File: src/rtl/next_state_sequencer_if.sv
// Handshake/status bundle between the next-state sequencer and its datapath neighbours.
// master: the sequencer side; slave: IR / condition tester / memory / control decoder side.
interface next_state_sequencer_if;
  logic        run;
  logic        moc;
  logic        cond_true;
  logic [31:0] ir;
  logic [6:0]  state;
  logic        mem_wait;
  logic        instr_done;
  logic        mem_err;
  logic        halted;

  modport master (
    input  run, moc, cond_true, ir,
    output state, mem_wait, instr_done, mem_err, halted
  );

  modport slave (
    output run, moc, cond_true, ir,
    input  state, mem_wait, instr_done, mem_err, halted
  );
endinterface

File: src/rtl/next_state_sequencer.sv
// CPU datapath sequencer: state register plus next-state logic for fetch/decode/execute.
// Optional feature: define UNDEF_TRAP_EN to send undefined opcodes to trap state 63.
module next_state_sequencer #(
  parameter int unsigned WAIT_LIMIT = 0
) (
  input logic                   clk,
  input logic                   rst_n,
  next_state_sequencer_if.master bus
);

  typedef enum logic [6:0] {
    StIdle       = 7'd0,
    StFetch      = 7'd1,
    StPcInc      = 7'd2,
    StIrLoad     = 7'd3,
    StDecode     = 7'd4,
    StDpReg      = 7'd5,
    StDpImm      = 7'd6,
    StBranch     = 7'd7,
    StBranchLink = 7'd8,
    StLdImm      = 7'd33,
    StLdAddr     = 7'd34,
    StLdWait     = 7'd35,
    StLdData     = 7'd36,
    StLdWbImm    = 7'd38,
    StStWbImm    = 7'd39,
    StStImm      = 7'd40,
    StStAddr     = 7'd41,
    StStWait     = 7'd42,
    StLdReg      = 7'd46,
    StStReg      = 7'd47,
    StLdWbReg    = 7'd48,
    StStWbReg    = 7'd49,
    StTrap       = 7'd63
  } state_e;

  state_e      state_q, state_d;
  logic [31:0] wait_cnt_q, wait_cnt_d;
  logic        mem_err_q, mem_err_d;
  logic        in_wait;
  logic        timeout;
  logic        wb;
  logic        unused_ir;

  assign unused_ir = ^{bus.ir[31:28], bus.ir[19:0]};

  assign in_wait = (state_q == StIrLoad) || (state_q == StLdWait) || (state_q == StStWait);
  // Write-back for pre-indexed with W set, or any post-indexed access.
  assign wb      = bus.ir[21] | ~bus.ir[24];
  // Fires on the WAIT_LIMIT-th consecutive waiting cycle; a same-cycle moc takes priority.
  assign timeout = (WAIT_LIMIT != 0) && in_wait && !bus.moc &&
                   ((wait_cnt_q + 32'd1) == WAIT_LIMIT);

  always_ff @(posedge clk or negedge rst_n) begin
    if (!rst_n) begin
      state_q    <= StIdle;
      wait_cnt_q <= '0;
      mem_err_q  <= 1'b0;
    end else begin
      state_q    <= state_d;
      wait_cnt_q <= wait_cnt_d;
      mem_err_q  <= mem_err_d;
    end
  end

  always_comb begin
    state_d = state_q;
    unique case (state_q)
      StIdle:   if (bus.run) state_d = StFetch;
      StFetch:  state_d = StPcInc;
      StPcInc:  state_d = StIrLoad;
      StIrLoad: if (bus.moc) state_d = StDecode;
      StDecode: begin
        if (!bus.cond_true) begin
          state_d = StFetch;
        end else begin
          case (bus.ir[27:25])
            3'b000:  state_d = StDpReg;
            3'b001:  state_d = StDpImm;
            3'b010:  state_d = bus.ir[20] ? StLdImm : StStImm;
            3'b011:  state_d = bus.ir[20] ? StLdReg : StStReg;
            3'b101:  state_d = bus.ir[24] ? StBranchLink : StBranch;
            default: begin
`ifdef UNDEF_TRAP_EN
              state_d = StTrap;
`else
              state_d = StFetch;
`endif
            end
          endcase
        end
      end
      StDpReg, StDpImm, StBranch, StBranchLink: state_d = StFetch;
      StLdImm, StLdReg: state_d = StLdAddr;
      StLdAddr: state_d = StLdWait;
      StLdWait: if (bus.moc) state_d = StLdData;
      StLdData: begin
        if (wb) state_d = bus.ir[25] ? StLdWbReg : StLdWbImm;
        else    state_d = StFetch;
      end
      StStImm, StStReg: state_d = StStAddr;
      StStAddr: state_d = StStWait;
      StStWait: begin
        if (bus.moc) begin
          if (wb) state_d = bus.ir[25] ? StStWbReg : StStWbImm;
          else    state_d = StFetch;
        end
      end
      StLdWbImm, StStWbImm, StLdWbReg, StStWbReg: state_d = StFetch;
      StTrap:   state_d = StTrap;
      default:  state_d = StIdle;
    endcase
    if (timeout) state_d = StIdle;
  end

  always_comb begin
    wait_cnt_d = '0;
    if ((WAIT_LIMIT != 0) && in_wait && !bus.moc) wait_cnt_d = wait_cnt_q + 32'd1;
    mem_err_d = mem_err_q | timeout;
  end

  always_comb begin
    bus.state      = state_q;
    bus.mem_wait   = in_wait & ~bus.moc;
    bus.instr_done = (state_d == StFetch) && (state_q != StIdle) && (state_q != StFetch);
    bus.mem_err    = mem_err_q;
    bus.halted     = (state_q == StTrap);
  end

endmodule

File: src/flat_wrapper.sv
// flat-port wrapper written by rule: the top's interface ports become plain ports
module next_state_sequencer_flat 
#(
  parameter int unsigned WAIT_LIMIT = 0
)
  (clk, rst_n, bus_run, bus_moc, bus_cond_true, bus_ir, bus_state, bus_mem_wait, bus_instr_done, bus_mem_err, bus_halted);
  next_state_sequencer_if bus_i ();
  input logic clk;
  input logic rst_n;
  input wire logic [$bits(bus_i.run)-1:0] bus_run;
  input wire logic [$bits(bus_i.moc)-1:0] bus_moc;
  input wire logic [$bits(bus_i.cond_true)-1:0] bus_cond_true;
  input wire logic [$bits(bus_i.ir)-1:0] bus_ir;
  output wire logic [$bits(bus_i.state)-1:0] bus_state;
  output wire logic [$bits(bus_i.mem_wait)-1:0] bus_mem_wait;
  output wire logic [$bits(bus_i.instr_done)-1:0] bus_instr_done;
  output wire logic [$bits(bus_i.mem_err)-1:0] bus_mem_err;
  output wire logic [$bits(bus_i.halted)-1:0] bus_halted;
  assign bus_i.run = bus_run;
  assign bus_i.moc = bus_moc;
  assign bus_i.cond_true = bus_cond_true;
  assign bus_i.ir = bus_ir;
  assign bus_state = bus_i.state;
  assign bus_mem_wait = bus_i.mem_wait;
  assign bus_instr_done = bus_i.instr_done;
  assign bus_mem_err = bus_i.mem_err;
  assign bus_halted = bus_i.halted;
  next_state_sequencer #(.WAIT_LIMIT(WAIT_LIMIT)) u_core (.clk(clk), .rst_n(rst_n), .bus(bus_i));
endmodule
File: config.mk
export PLATFORM = ihp-sg13g2
export DESIGN_NAME = next_state_sequencer_flat
export DESIGN_NICKNAME = d
export VERILOG_FILES = /design/src/rtl/next_state_sequencer_if.sv /design/src/rtl/next_state_sequencer.sv /design/src/flat_wrapper.sv
export SDC_FILE = /design/constraint.sdc
export NUM_CORES = 1
export LEC_CHECK = 0
export BUFFER_PORTS_ARGS = -buffer_cell sg13g2_buf_2
export CAP_MARGIN = 20
export CORE_AREA = 18 18 86 89
export CTS_CLUSTER_SIZE = 5
export DETAILED_ROUTE_END_ITERATION = 10
export DIE_AREA = 0 0 104 107
export PLACE_DENSITY = 0.52
export SYNTH_ARGS = -nofsm -noshare
export SYNTH_HDL_FRONTEND = slang
export SYNTH_SLANG_ARGS = --single-unit
File: constraint.sdc
create_clock -name clk -period 1.54 [get_ports clk]
set_clock_uncertainty 0.15 [all_clocks]
set_input_delay 0.154 -clock clk [delete_from_list [all_inputs] [get_ports clk]]
set_output_delay 0.154 -clock clk [all_outputs]
set_load 0.03 [all_outputs]
# [After elaboration in Yosys (flattened, before gate mapping)]
# Index checks and enable logic that the tools add are counted.
[totals] output_inout_bits=11 register_bits=7 wordCells=57
[op_classes] mux=14 n_eq_ne=28 n_bitwise=4 n_reduce_logical=10
[op_table] operator="== test 7 x 6 -> 1 bit, second input constant" n=14
[op_table] operator="case mux 7 bit (14 select lines)" n=1
[op_table] operator="two-way mux 7 bit" n=7
[op_table] operator="case mux 7 bit (5 select lines)" n=1
[op_table] operator="== test 7 x 3 -> 1 bit, second input constant" n=4
[op_table] operator="== test 7 x 1 -> 1 bit, second input constant" n=2
[op_table] operator="== test 7 x 2 -> 1 bit, second input constant" n=2
[op_table] operator="two-way mux 5 bit" n=2
[op_table] operator="two-way mux 4 bit" n=2
[op_table] operator="OR reduction 8 bit" n=1
[op_table] operator="== test 7 x 4 -> 1 bit, second input constant" n=1
[op_table] operator="logical NOT 7 bit" n=1
[op_table] operator="!= test 7 x 1 -> 1 bit, second input constant" n=1
[op_table] operator="nonzero test 7 bit" n=1
[op_table] operator="== test 3 x 2 -> 1 bit, second input constant" n=2
[op_table] operator="OR reduction 2 bit" n=2
[op_table] operator="== test 3 x 1 -> 1 bit, second input constant" n=1
[op_table] operator="== test 3 bit, second input constant" n=1
[op_table] operator="logical NOT 3 bit" n=1
[op_table] operator="logical AND 1 bit" n=2
[op_table] operator="logical OR 1 bit" n=2
[op_table] operator="NOT 1 bit" n=2
[op_table] operator="AND 1 bit" n=1
[op_table] operator="two-way mux 1 bit" n=1
[op_table] operator="bitwise OR 1 bit" n=1

# [Depth between registers and ports, before layout]
# Gate-level depths: netlist of run 1.
[depth] depth_word=8 mapped_depth=7 mapped_depth_nobuf=6

# [Worst setup path before layout of run 1]
# No wires, ideal clock.
[synth_path] path_kind="flip-flop to output port" startpoint="reg u_core.state_q[0] (netlist: u_core.bus.state[0])" endpoint="out bus_instr_done" path_stages_with_launch=8 t_arrival_ps=1221 path_slack_ps=15 required_time_ps=1236 n_path_buf=1 path_cell_list="dfrbpq_1 buf_8 nand3b_1 or3_2 a22oi_1 a221oi_1 nand3_1 nor4_2"
[synth_between] elab_chain_cells=6 elab_cells_between_ends=36 classes_between="eq/ne (24); mux (5); reduce/logical (7)"
[synth_rtl] element="start: declaration" line="next_state_sequencer.sv:37" source="state_e state_q, state_d;"
[synth_rtl] element="start signal: assignment" line="next_state_sequencer.sv:56" source="state_q <= StIdle;"
[synth_rtl] element="start signal: assignment" line="next_state_sequencer.sv:60" source="state_q <= state_d;"
[synth_rtl] element="== test 7 x 3 -> 1 bit (tied with other cells)" line="next_state_sequencer.sv:68" source="unique case (state_q)"
[synth_rtl] element="OR reduction 8 bit (no line) or OR reduction 2 bit (tied branches)"
[synth_rtl] element="case mux 7 bit (14 select lines) (*)" line="next_state_sequencer.sv:68"
[synth_rtl] element="net u_core.state_d[2]" line="next_state_sequencer.sv:37"
[synth_rtl] element="== test 7 x 1 -> 1 bit (*)" line="next_state_sequencer.sv:125" source="bus.instr_done = (state_d == StFetch) && (state_q != StIdle) && (state_q != StFetch);"
[synth_rtl] element="logical AND 1 bit (*) (2 in series)" line="next_state_sequencer.sv:125"
[synth_rtl] element="end: declaration" line="flat_wrapper.sv:16" source="output wire logic [$bits(bus_i.instr_done)-1:0] bus_instr_done;"
# Mark *: on every way through the listed nets, which the timed path passes. The rest lies on a longest branch.

# [Worst setup path in the final report of run 1]
[layout_path] startpoint="reg u_core.state_q[2] (netlist: u_core.bus.state[2])" endpoint="out bus_instr_done"
# The elaborated chain is that of the path after synthesis.

==> results of run 1 <==
what timing repair did:
action                     4_1_cts  5_1_grt
gates resized for setup         12        3
pin swaps                        5        6
setup endpoints to repair        1        1
setup buffers                    5        7
area by class of cell:
type / count / area share (%)
multi-input cells: 70 / 48.5
repair buffers: 47 / 25.6
flip-flops and latches: 6 / 20.3
inverters: 8 / 2.90
clock buffers: 3 / 1.81
tie cells: 2 / 0.965
logic make-up (layout without fill, tap and decap cells):
logic type      count (synthesis)  in the layout
simple gates                   46             46
buf+inv                        14             58
other cells                     1              2
compound gates                 24             24
flops                           6              6
Yosys cell counts, drive strengths merged (3+ instances only):
| cell type | count | area [um^2] |
|---|---|---|
| dfrbpq | 6 | 294 |
| nor3 | 4 | 36.3 |
| inv | 8 | 43.5 |
| a22oi | 4 | 43.4 |
| nand4 | 3 | 32.7 |
| buf | 6 | 131 |
| nor2 | 6 | 43.5 |
| nand3b | 4 | 50.8 |
| nand3 | 4 | 36.3 |
| a21oi | 7 | 63.5 |
| o21ai | 10 | 90.7 |
| nor2b | 5 | 49.0 |
| nand2 | 3 | 21.8 |
| and2 | 3 | 27.2 |
| nand2b | 4 | 36.3 |
power groups by stage:
stage          registers, mW  clock network (mW)  logic [mW]
2_1_floorplan          0.319                   0       0.316
3_3_place_gp           0.307                   0       0.400
3_5_place_dp           0.305                   0       0.405
4_1_cts                0.313              0.0687       0.424
5_1_grt                0.318              0.0790       0.514
6_report               0.311              0.0673       0.460
routing by layer:
layer | up-vias | global-route usage, % | share of wire (%)
Metal5 | - | 0 | 0
Metal4 | 0 | 0 | 1.1
Metal3 | 10 | 5.52 | 43
Metal2 | 338 | 10.2 | 56
Metal1 | 414 | - | -
per-stage QoR:
| step | TNS, ns | util [%] |
|---|---|---|
| finish | -0.0419 | 32.7 |
| global route | -0.160 | 32.7 |
| CTS | -0.0383 | 31.4 |
| detailed placement | 0 | 29.3 |
| global placement | 0 | 29.3 |
| floorplan | 0 | - |
worst max-delay path by stage:
stage and end:
3_5_place_dp bus_instr_done, 3_3_place_gp bus_instr_done, 5_1_grt bus_instr_done, 2_1_floorplan bus_instr_done, 4_1_cts bus_instr_done, 6_report bus_instr_done
cell usage in the layout (no fill, tap or decap), types with 3 or more instances in the layout:
| master | instances |
|---|---|
| buf_2 | 27 |
| buf_1 | 23 |
| o21ai_1 | 10 |
| inv_1 | 8 |
| a21oi_1 | 6 |
| dfrbpq_2 | 6 |
| nor2_1 | 4 |
| nand3b_1 | 4 |
| nand2b_1 | 4 |
| a22oi_1 | 4 |
| nor2b_1 | 4 |
| nand3_1 | 4 |
| nand2_1 | 3 |
| nand4_1 | 3 |
| and2_1 | 3 |
| nor3_1 | 3 |
worst max-delay path, delay by kind of cell, from the launching register on:
kind / cells / cell delay, ns
AOI/OAI and AO/OA: 3 / 0.24
buffers and inverters: 2 / 0.25
DFF: 1 / 0.22
and+or+nand+nor: 3 / 0.44
==> impl_metrics.env, run 1 <==
export IMPL_outcome="finished with violations"
export IMPL_violations="negative setup slack"
export IMPL_synthToLayoutAreaGrowth_pct=27.0
export IMPL_cp_end_kind="output pin"
export IMPL_p_leak_nw=195
export IMPL_grt_max_degree=9
export IMPL_max_cap_violations=0
export IMPL_post_route_period_util_pct=103
export IMPL_rsz0062_at_grt="true"
export IMPL_die_x_um=104
export IMPL_drt_iter0_drc=86
export IMPL_layout_setup_ws_ns=-0.0419
export IMPL_synth_compound_area_share_pct=20.1
export IMPL_cts_clk_slew_worst_paths_ns=0.03
export IMPL_timing_final_hold_violations=0
export IMPL_syn_inst=91
export IMPL_total_power_mw=0.838
export IMPL_numCtsBuffers=3
export IMPL_synth_area_um2=1180
export IMPL_clkSinkCount=6
export IMPL_seq_area_frac_synth_pct=24.8
export IMPL_routed_via_density=5.60
export IMPL_antenna_found_initial=0
export IMPL_slowest_stage="dfrbpq_2"
export IMPL_rows=18
export IMPL_clock_latency_ns=0.14
export IMPL_p_sw_share_pct=38.7
export IMPL_synth_comb_area_leader="simple AND/OR/NAND/NOR gates"
export IMPL_clkPwrFrac_pct=8.0
export IMPL_drive_gt1_share_pct=31.6
export IMPL_avgSynthCellArea_um2=13.0
export IMPL_fmax_mhz=632
export IMPL_period_needed_ns=1.58
export IMPL_route_metal4_wl_um=31
export IMPL_synth_cell_types=28
export IMPL_muxShareOfSynthArea_pct=0
export IMPL_p_per_area_nw_per_um2=557
export IMPL_drtAntennaViolNets=0
export IMPL_crit_type="flip-flop to output pin"
export IMPL_seqCellArea_um2=305
export IMPL_postCtsHoldBufs=0
export IMPL_grt_pass1_wl_um=4620
export IMPL_cp_required_ns=1.24
export IMPL_p_switching_mw=0.324
export IMPL_die_area_um2=11100
export IMPL_synth_xor_area_share_pct=0
export IMPL_yosys_area_share_simple_pct=39.8
export IMPL_ys_seq_elements=6
export IMPL_drc=0
export IMPL_cp_common_cell="o21ai_1"
export IMPL_num_antenna_cells=0
export IMPL_routed_wl_um=2890
export IMPL_path_cells="buf_1 -> or2_1 -> o21ai_1 -> a22oi_1 -> o21ai_1 -> or4_2 -> nor4_2 -> buf_2"
export IMPL_drv_fanout=0
export IMPL_dp_cells=121
export IMPL_ys_warn_count=1
export IMPL_finalMaxSlewViolations=0
export IMPL_vias=762
export IMPL_r2r_slack_ns=0.29
export IMPL_crit_start="u_core.bus.state[2]"
export IMPL_start_kind="flip-flop"
export IMPL_initial_core_util_pct=25.7
export IMPL_worstPathArrival_ns=1.28
export IMPL_clockRootBuffer="buf_2"
export IMPL_slew_headroom_pct=92.5
export IMPL_htreeDepth=1
export IMPL_p_int_mw=0.513
export IMPL_first_global_vias=772
export IMPL_final_fill_count=337
export IMPL_largest_reg_flops=6
export IMPL_peakVddDrop_mv=1.53
export IMPL_cts_tree="built"
export IMPL_die_h_um=107
export IMPL_placed_cell_area_um2=1350
export IMPL_setup_viol=1
export IMPL_finalNetCount=175
export IMPL_first_pass_iters=4
export IMPL_pre_cts_ws_ns=0.0447
export IMPL_tightest_slew_ns=0.189
export IMPL_r2r_end="u_core.bus.state[1]"
export IMPL_wl_per_cell_um=21.3
export IMPL_multiInputGateArea_um2=729
export IMPL_placeableCoreArea_um2=4600
export IMPL_track_usage_pct=3.75
export IMPL_r2r_start="u_core.bus.state[3]"
export IMPL_wl_metal2_um=1630
export IMPL_slowest_delay_ns=0.22
export IMPL_hold_path_class="input port to async pin"
export IMPL_dr_wl_metal3_um=1230
export IMPL_holdWs_ns=0.0868
export IMPL_ctsLongestPathBuffers=2
export IMPL_ios=48
export IMPL_crit_fanout=6
export IMPL_hpwlAfterDp_um=2380
export IMPL_tap_cells=0
export IMPL_final_area_um2=1500
export IMPL_power_frac_seq_pct=37.1
export IMPL_synth_ff_type="dfrbpq_1"
export IMPL_p_comb_share_pct=54.9
export IMPL_grt_overflow=0
export IMPL_gp_congestion=0.470
export IMPL_reg2reg_depth=7
export IMPL_port_buffers=19
export IMPL_fin_cells=136
(Power assumes the default switching activity.)
==> run 2: changes to the inputs <==
--- a/config.mk
+++ b/config.mk
@@ -9,6 +9,7 @@
 export CAP_MARGIN = 20
-export CORE_AREA = 18 18 86 89
+export CORE_AREA = 24 24 92 95
+export CTS_BUF_LIST = sg13g2_buf_2
 export CTS_CLUSTER_SIZE = 5
 export DETAILED_ROUTE_END_ITERATION = 10
-export DIE_AREA = 0 0 104 107
+export DIE_AREA = 0 0 116 119
 export PLACE_DENSITY = 0.52
==> constraint.sdc (replaced) <==
create_clock -name clk -period 1.54 [get_ports clk]
set_clock_uncertainty 0.15 [all_clocks]
set_input_delay 0.077 -clock clk [delete_from_list [all_inputs] [get_ports clk]]
set_output_delay 0.077 -clock clk [all_outputs]
set_load 0.03 [all_outputs]
==> run 2 against run 1 <==
The run now ends clean. Worst setup slack improved by 0.061 ns. Clock power increased by 3%. Wire length increased by 4.2%. Total power increased by 0.25%. Non-clock buffer count decreased by 3. Combinational power increased by 0.9%. Critical endpoint unchanged.
==> impl_metrics.env, run 2 (synthesis gave the netlist of run 1 again) <==
export IMPL_outcome="finished, final reports clean"
export IMPL_grt_overflow=0
export IMPL_htreeDepth=1
export IMPL_period_needed_ns=1.52
export IMPL_slew_headroom_pct=91.8
export IMPL_port_buffers=19
export IMPL_fmax_mhz=657
export IMPL_initial_core_util_pct=25.7
export IMPL_finalNetCount=172
export IMPL_drive_gt1_share_pct=28.6
export IMPL_drc=0
export IMPL_fin_tns_setup_ns=0
export IMPL_ctsLongestPathBuffers=2
export IMPL_placeableCoreArea_um2=4600
export IMPL_track_usage_pct=3.04
export IMPL_cts_clk_slew_worst_paths_ns=0.04
export IMPL_wl_per_cell_um=22.6
export IMPL_seqCellArea_um2=303
export IMPL_dp_cells=116
export IMPL_cp_end_kind="output pin"
export IMPL_crit_fanout=6
export IMPL_p_per_area_nw_per_um2=560
export IMPL_layout_common_cells="buf_2 (23), buf_1 (22), o21ai_1 (10), inv_1 (8), a21oi_1 (7)"
export IMPL_post_route_period_util_pct=98.8
export IMPL_tap_cells=0
export IMPL_start_kind="flip-flop"
export IMPL_clock_latency_ns=0.14
export IMPL_synthToLayoutAreaGrowth_pct=26.5
export IMPL_gp_congestion=0.491
export IMPL_numCtsBuffers=3
export IMPL_finalMaxSlewViolations=0
export IMPL_first_pass_iters=4
export IMPL_crit_type="flip-flop to output pin"
export IMPL_crit_start="u_core.bus.state[0]"
export IMPL_die_x_um=116
export IMPL_cp_required_ns=1.31
export IMPL_pre_cts_ws_ns=0.0583
export IMPL_final_fill_count=332
export IMPL_layout_setup_ws_ns=0.0190
export IMPL_final_common_cell="buf_2"
export IMPL_die_h_um=119
export IMPL_timing_final_hold_violations=0
export IMPL_worstPathArrival_ns=1.29
export IMPL_routed_via_density=5.79
export IMPL_routed_wl_um=3010
export IMPL_antenna_found_initial=0
export IMPL_largest_reg_flops=6
export IMPL_r2r_start="u_core.bus.state[3]"
export IMPL_max_cap_violations=0
export IMPL_hold_path_class="input port to async pin"
export IMPL_drtAntennaViolNets=0
export IMPL_tightest_slew_ns=0.204
export IMPL_cts_tree="built"
export IMPL_drv_fanout=0
export IMPL_num_antenna_cells=0
export IMPL_clockRootBuffer="buf_2"
export IMPL_die_area_um2=13800
export IMPL_rows=18
export IMPL_hpwlAfterDp_um=2510
export IMPL_drt_iter0_drc=46
export IMPL_clkSinkCount=6
export IMPL_grt_max_degree=9
export IMPL_vias=770
export IMPL_first_global_vias=804
export IMPL_grt_pass1_wl_um=4840
export IMPL_peakVddDrop_mv=2.32
export IMPL_rsz0062_at_grt="true"
export IMPL_postCtsHoldBufs=0
export IMPL_p_leak_nw=198
export IMPL_setup_viol=0
export IMPL_multiInputGateArea_um2=722
export IMPL_ios=48
export IMPL_fin_cells=133
-- run 2: changes by cell type in the layout (fill, tap and decap cells not counted), moves of 2 or more --
cell / before / now
buf_2: 27 / 23
buf_8: 0 / 2
nor2_1: 4 / 6
nor2_2: 2 / 0
-- run 2: area by class of cell --
cell class	instances	area share, %
inverters	8	2.91
tie cells	2	0.969
multi-input cells	70	48.2
repair buffers	44	25.9
clock buffers	3	1.82
flip-flops and latches	6	20.2
-- run 2: critical path, cell delays in order, from the launching register on --
cell	delay, ns
dfrbpq_2	0.21
buf_1	0.12
nand3_1	0.07
o21ai_1	0.05
a22oi_1	0.12
o21ai_1	0.09
or4_2	0.22
nor4_2	0.14
buf_2	0.15
-- run 2: path summary, 6_finish.rpt --
path	slack, ns	cells after the start	to
worst max-delay path	0.02	8	bus_instr_done
worst min-delay path	0.01	1	u_core.bus.state[0]
worst max register to register	0.11	9	u_core.bus.state[2]
worst min register to register	0.33	3	u_core.bus.state[1]
max in group asynchronous	1.21	1	u_core.bus.state[1]
min in group clk	0.02	2	u_core.bus.state[4]
-- run 2: what timing repair did --
item	in CTS	in global routing
setup buffers	11	4
setup endpoints to repair	1	2
pin swaps	4	7
gates resized for setup	8	4
-- run 2: where the power goes --
group          total, mW  switching (mW)  internal [mW]
registers          0.307          0.0350          0.272
clock network     0.0691          0.0309         0.0381
logic              0.464           0.256          0.208
-- run 2: layer usage --
layer | vias up | wire length, um | GRT usage, %
Metal1 | 409 | - | -
Metal5 | - | 0 | 0
Metal3 | 16 | 1270 | 4.47
Metal2 | 345 | 1630 | 8.17
Metal4 | 0 | 105 | 0
-- run 2: through the flow --
step / hold slack [ns] / utilization (%) / instance area (um^2) / total power [mW]
after CTS: 0.0133 / 31.7 / 1460 / 0.829
final: 0.0106 / 32.5 / 1500 / 0.840
after floorplan: 0.0240 / - / 1190 / 0.636
after detailed placement: 0.166 / 28.6 / 1320 / 0.709
after global routing: 0.0132 / 32.5 / 1500 / 0.906
after global placement: 0.151 / 28.6 / 1320 / 0.706
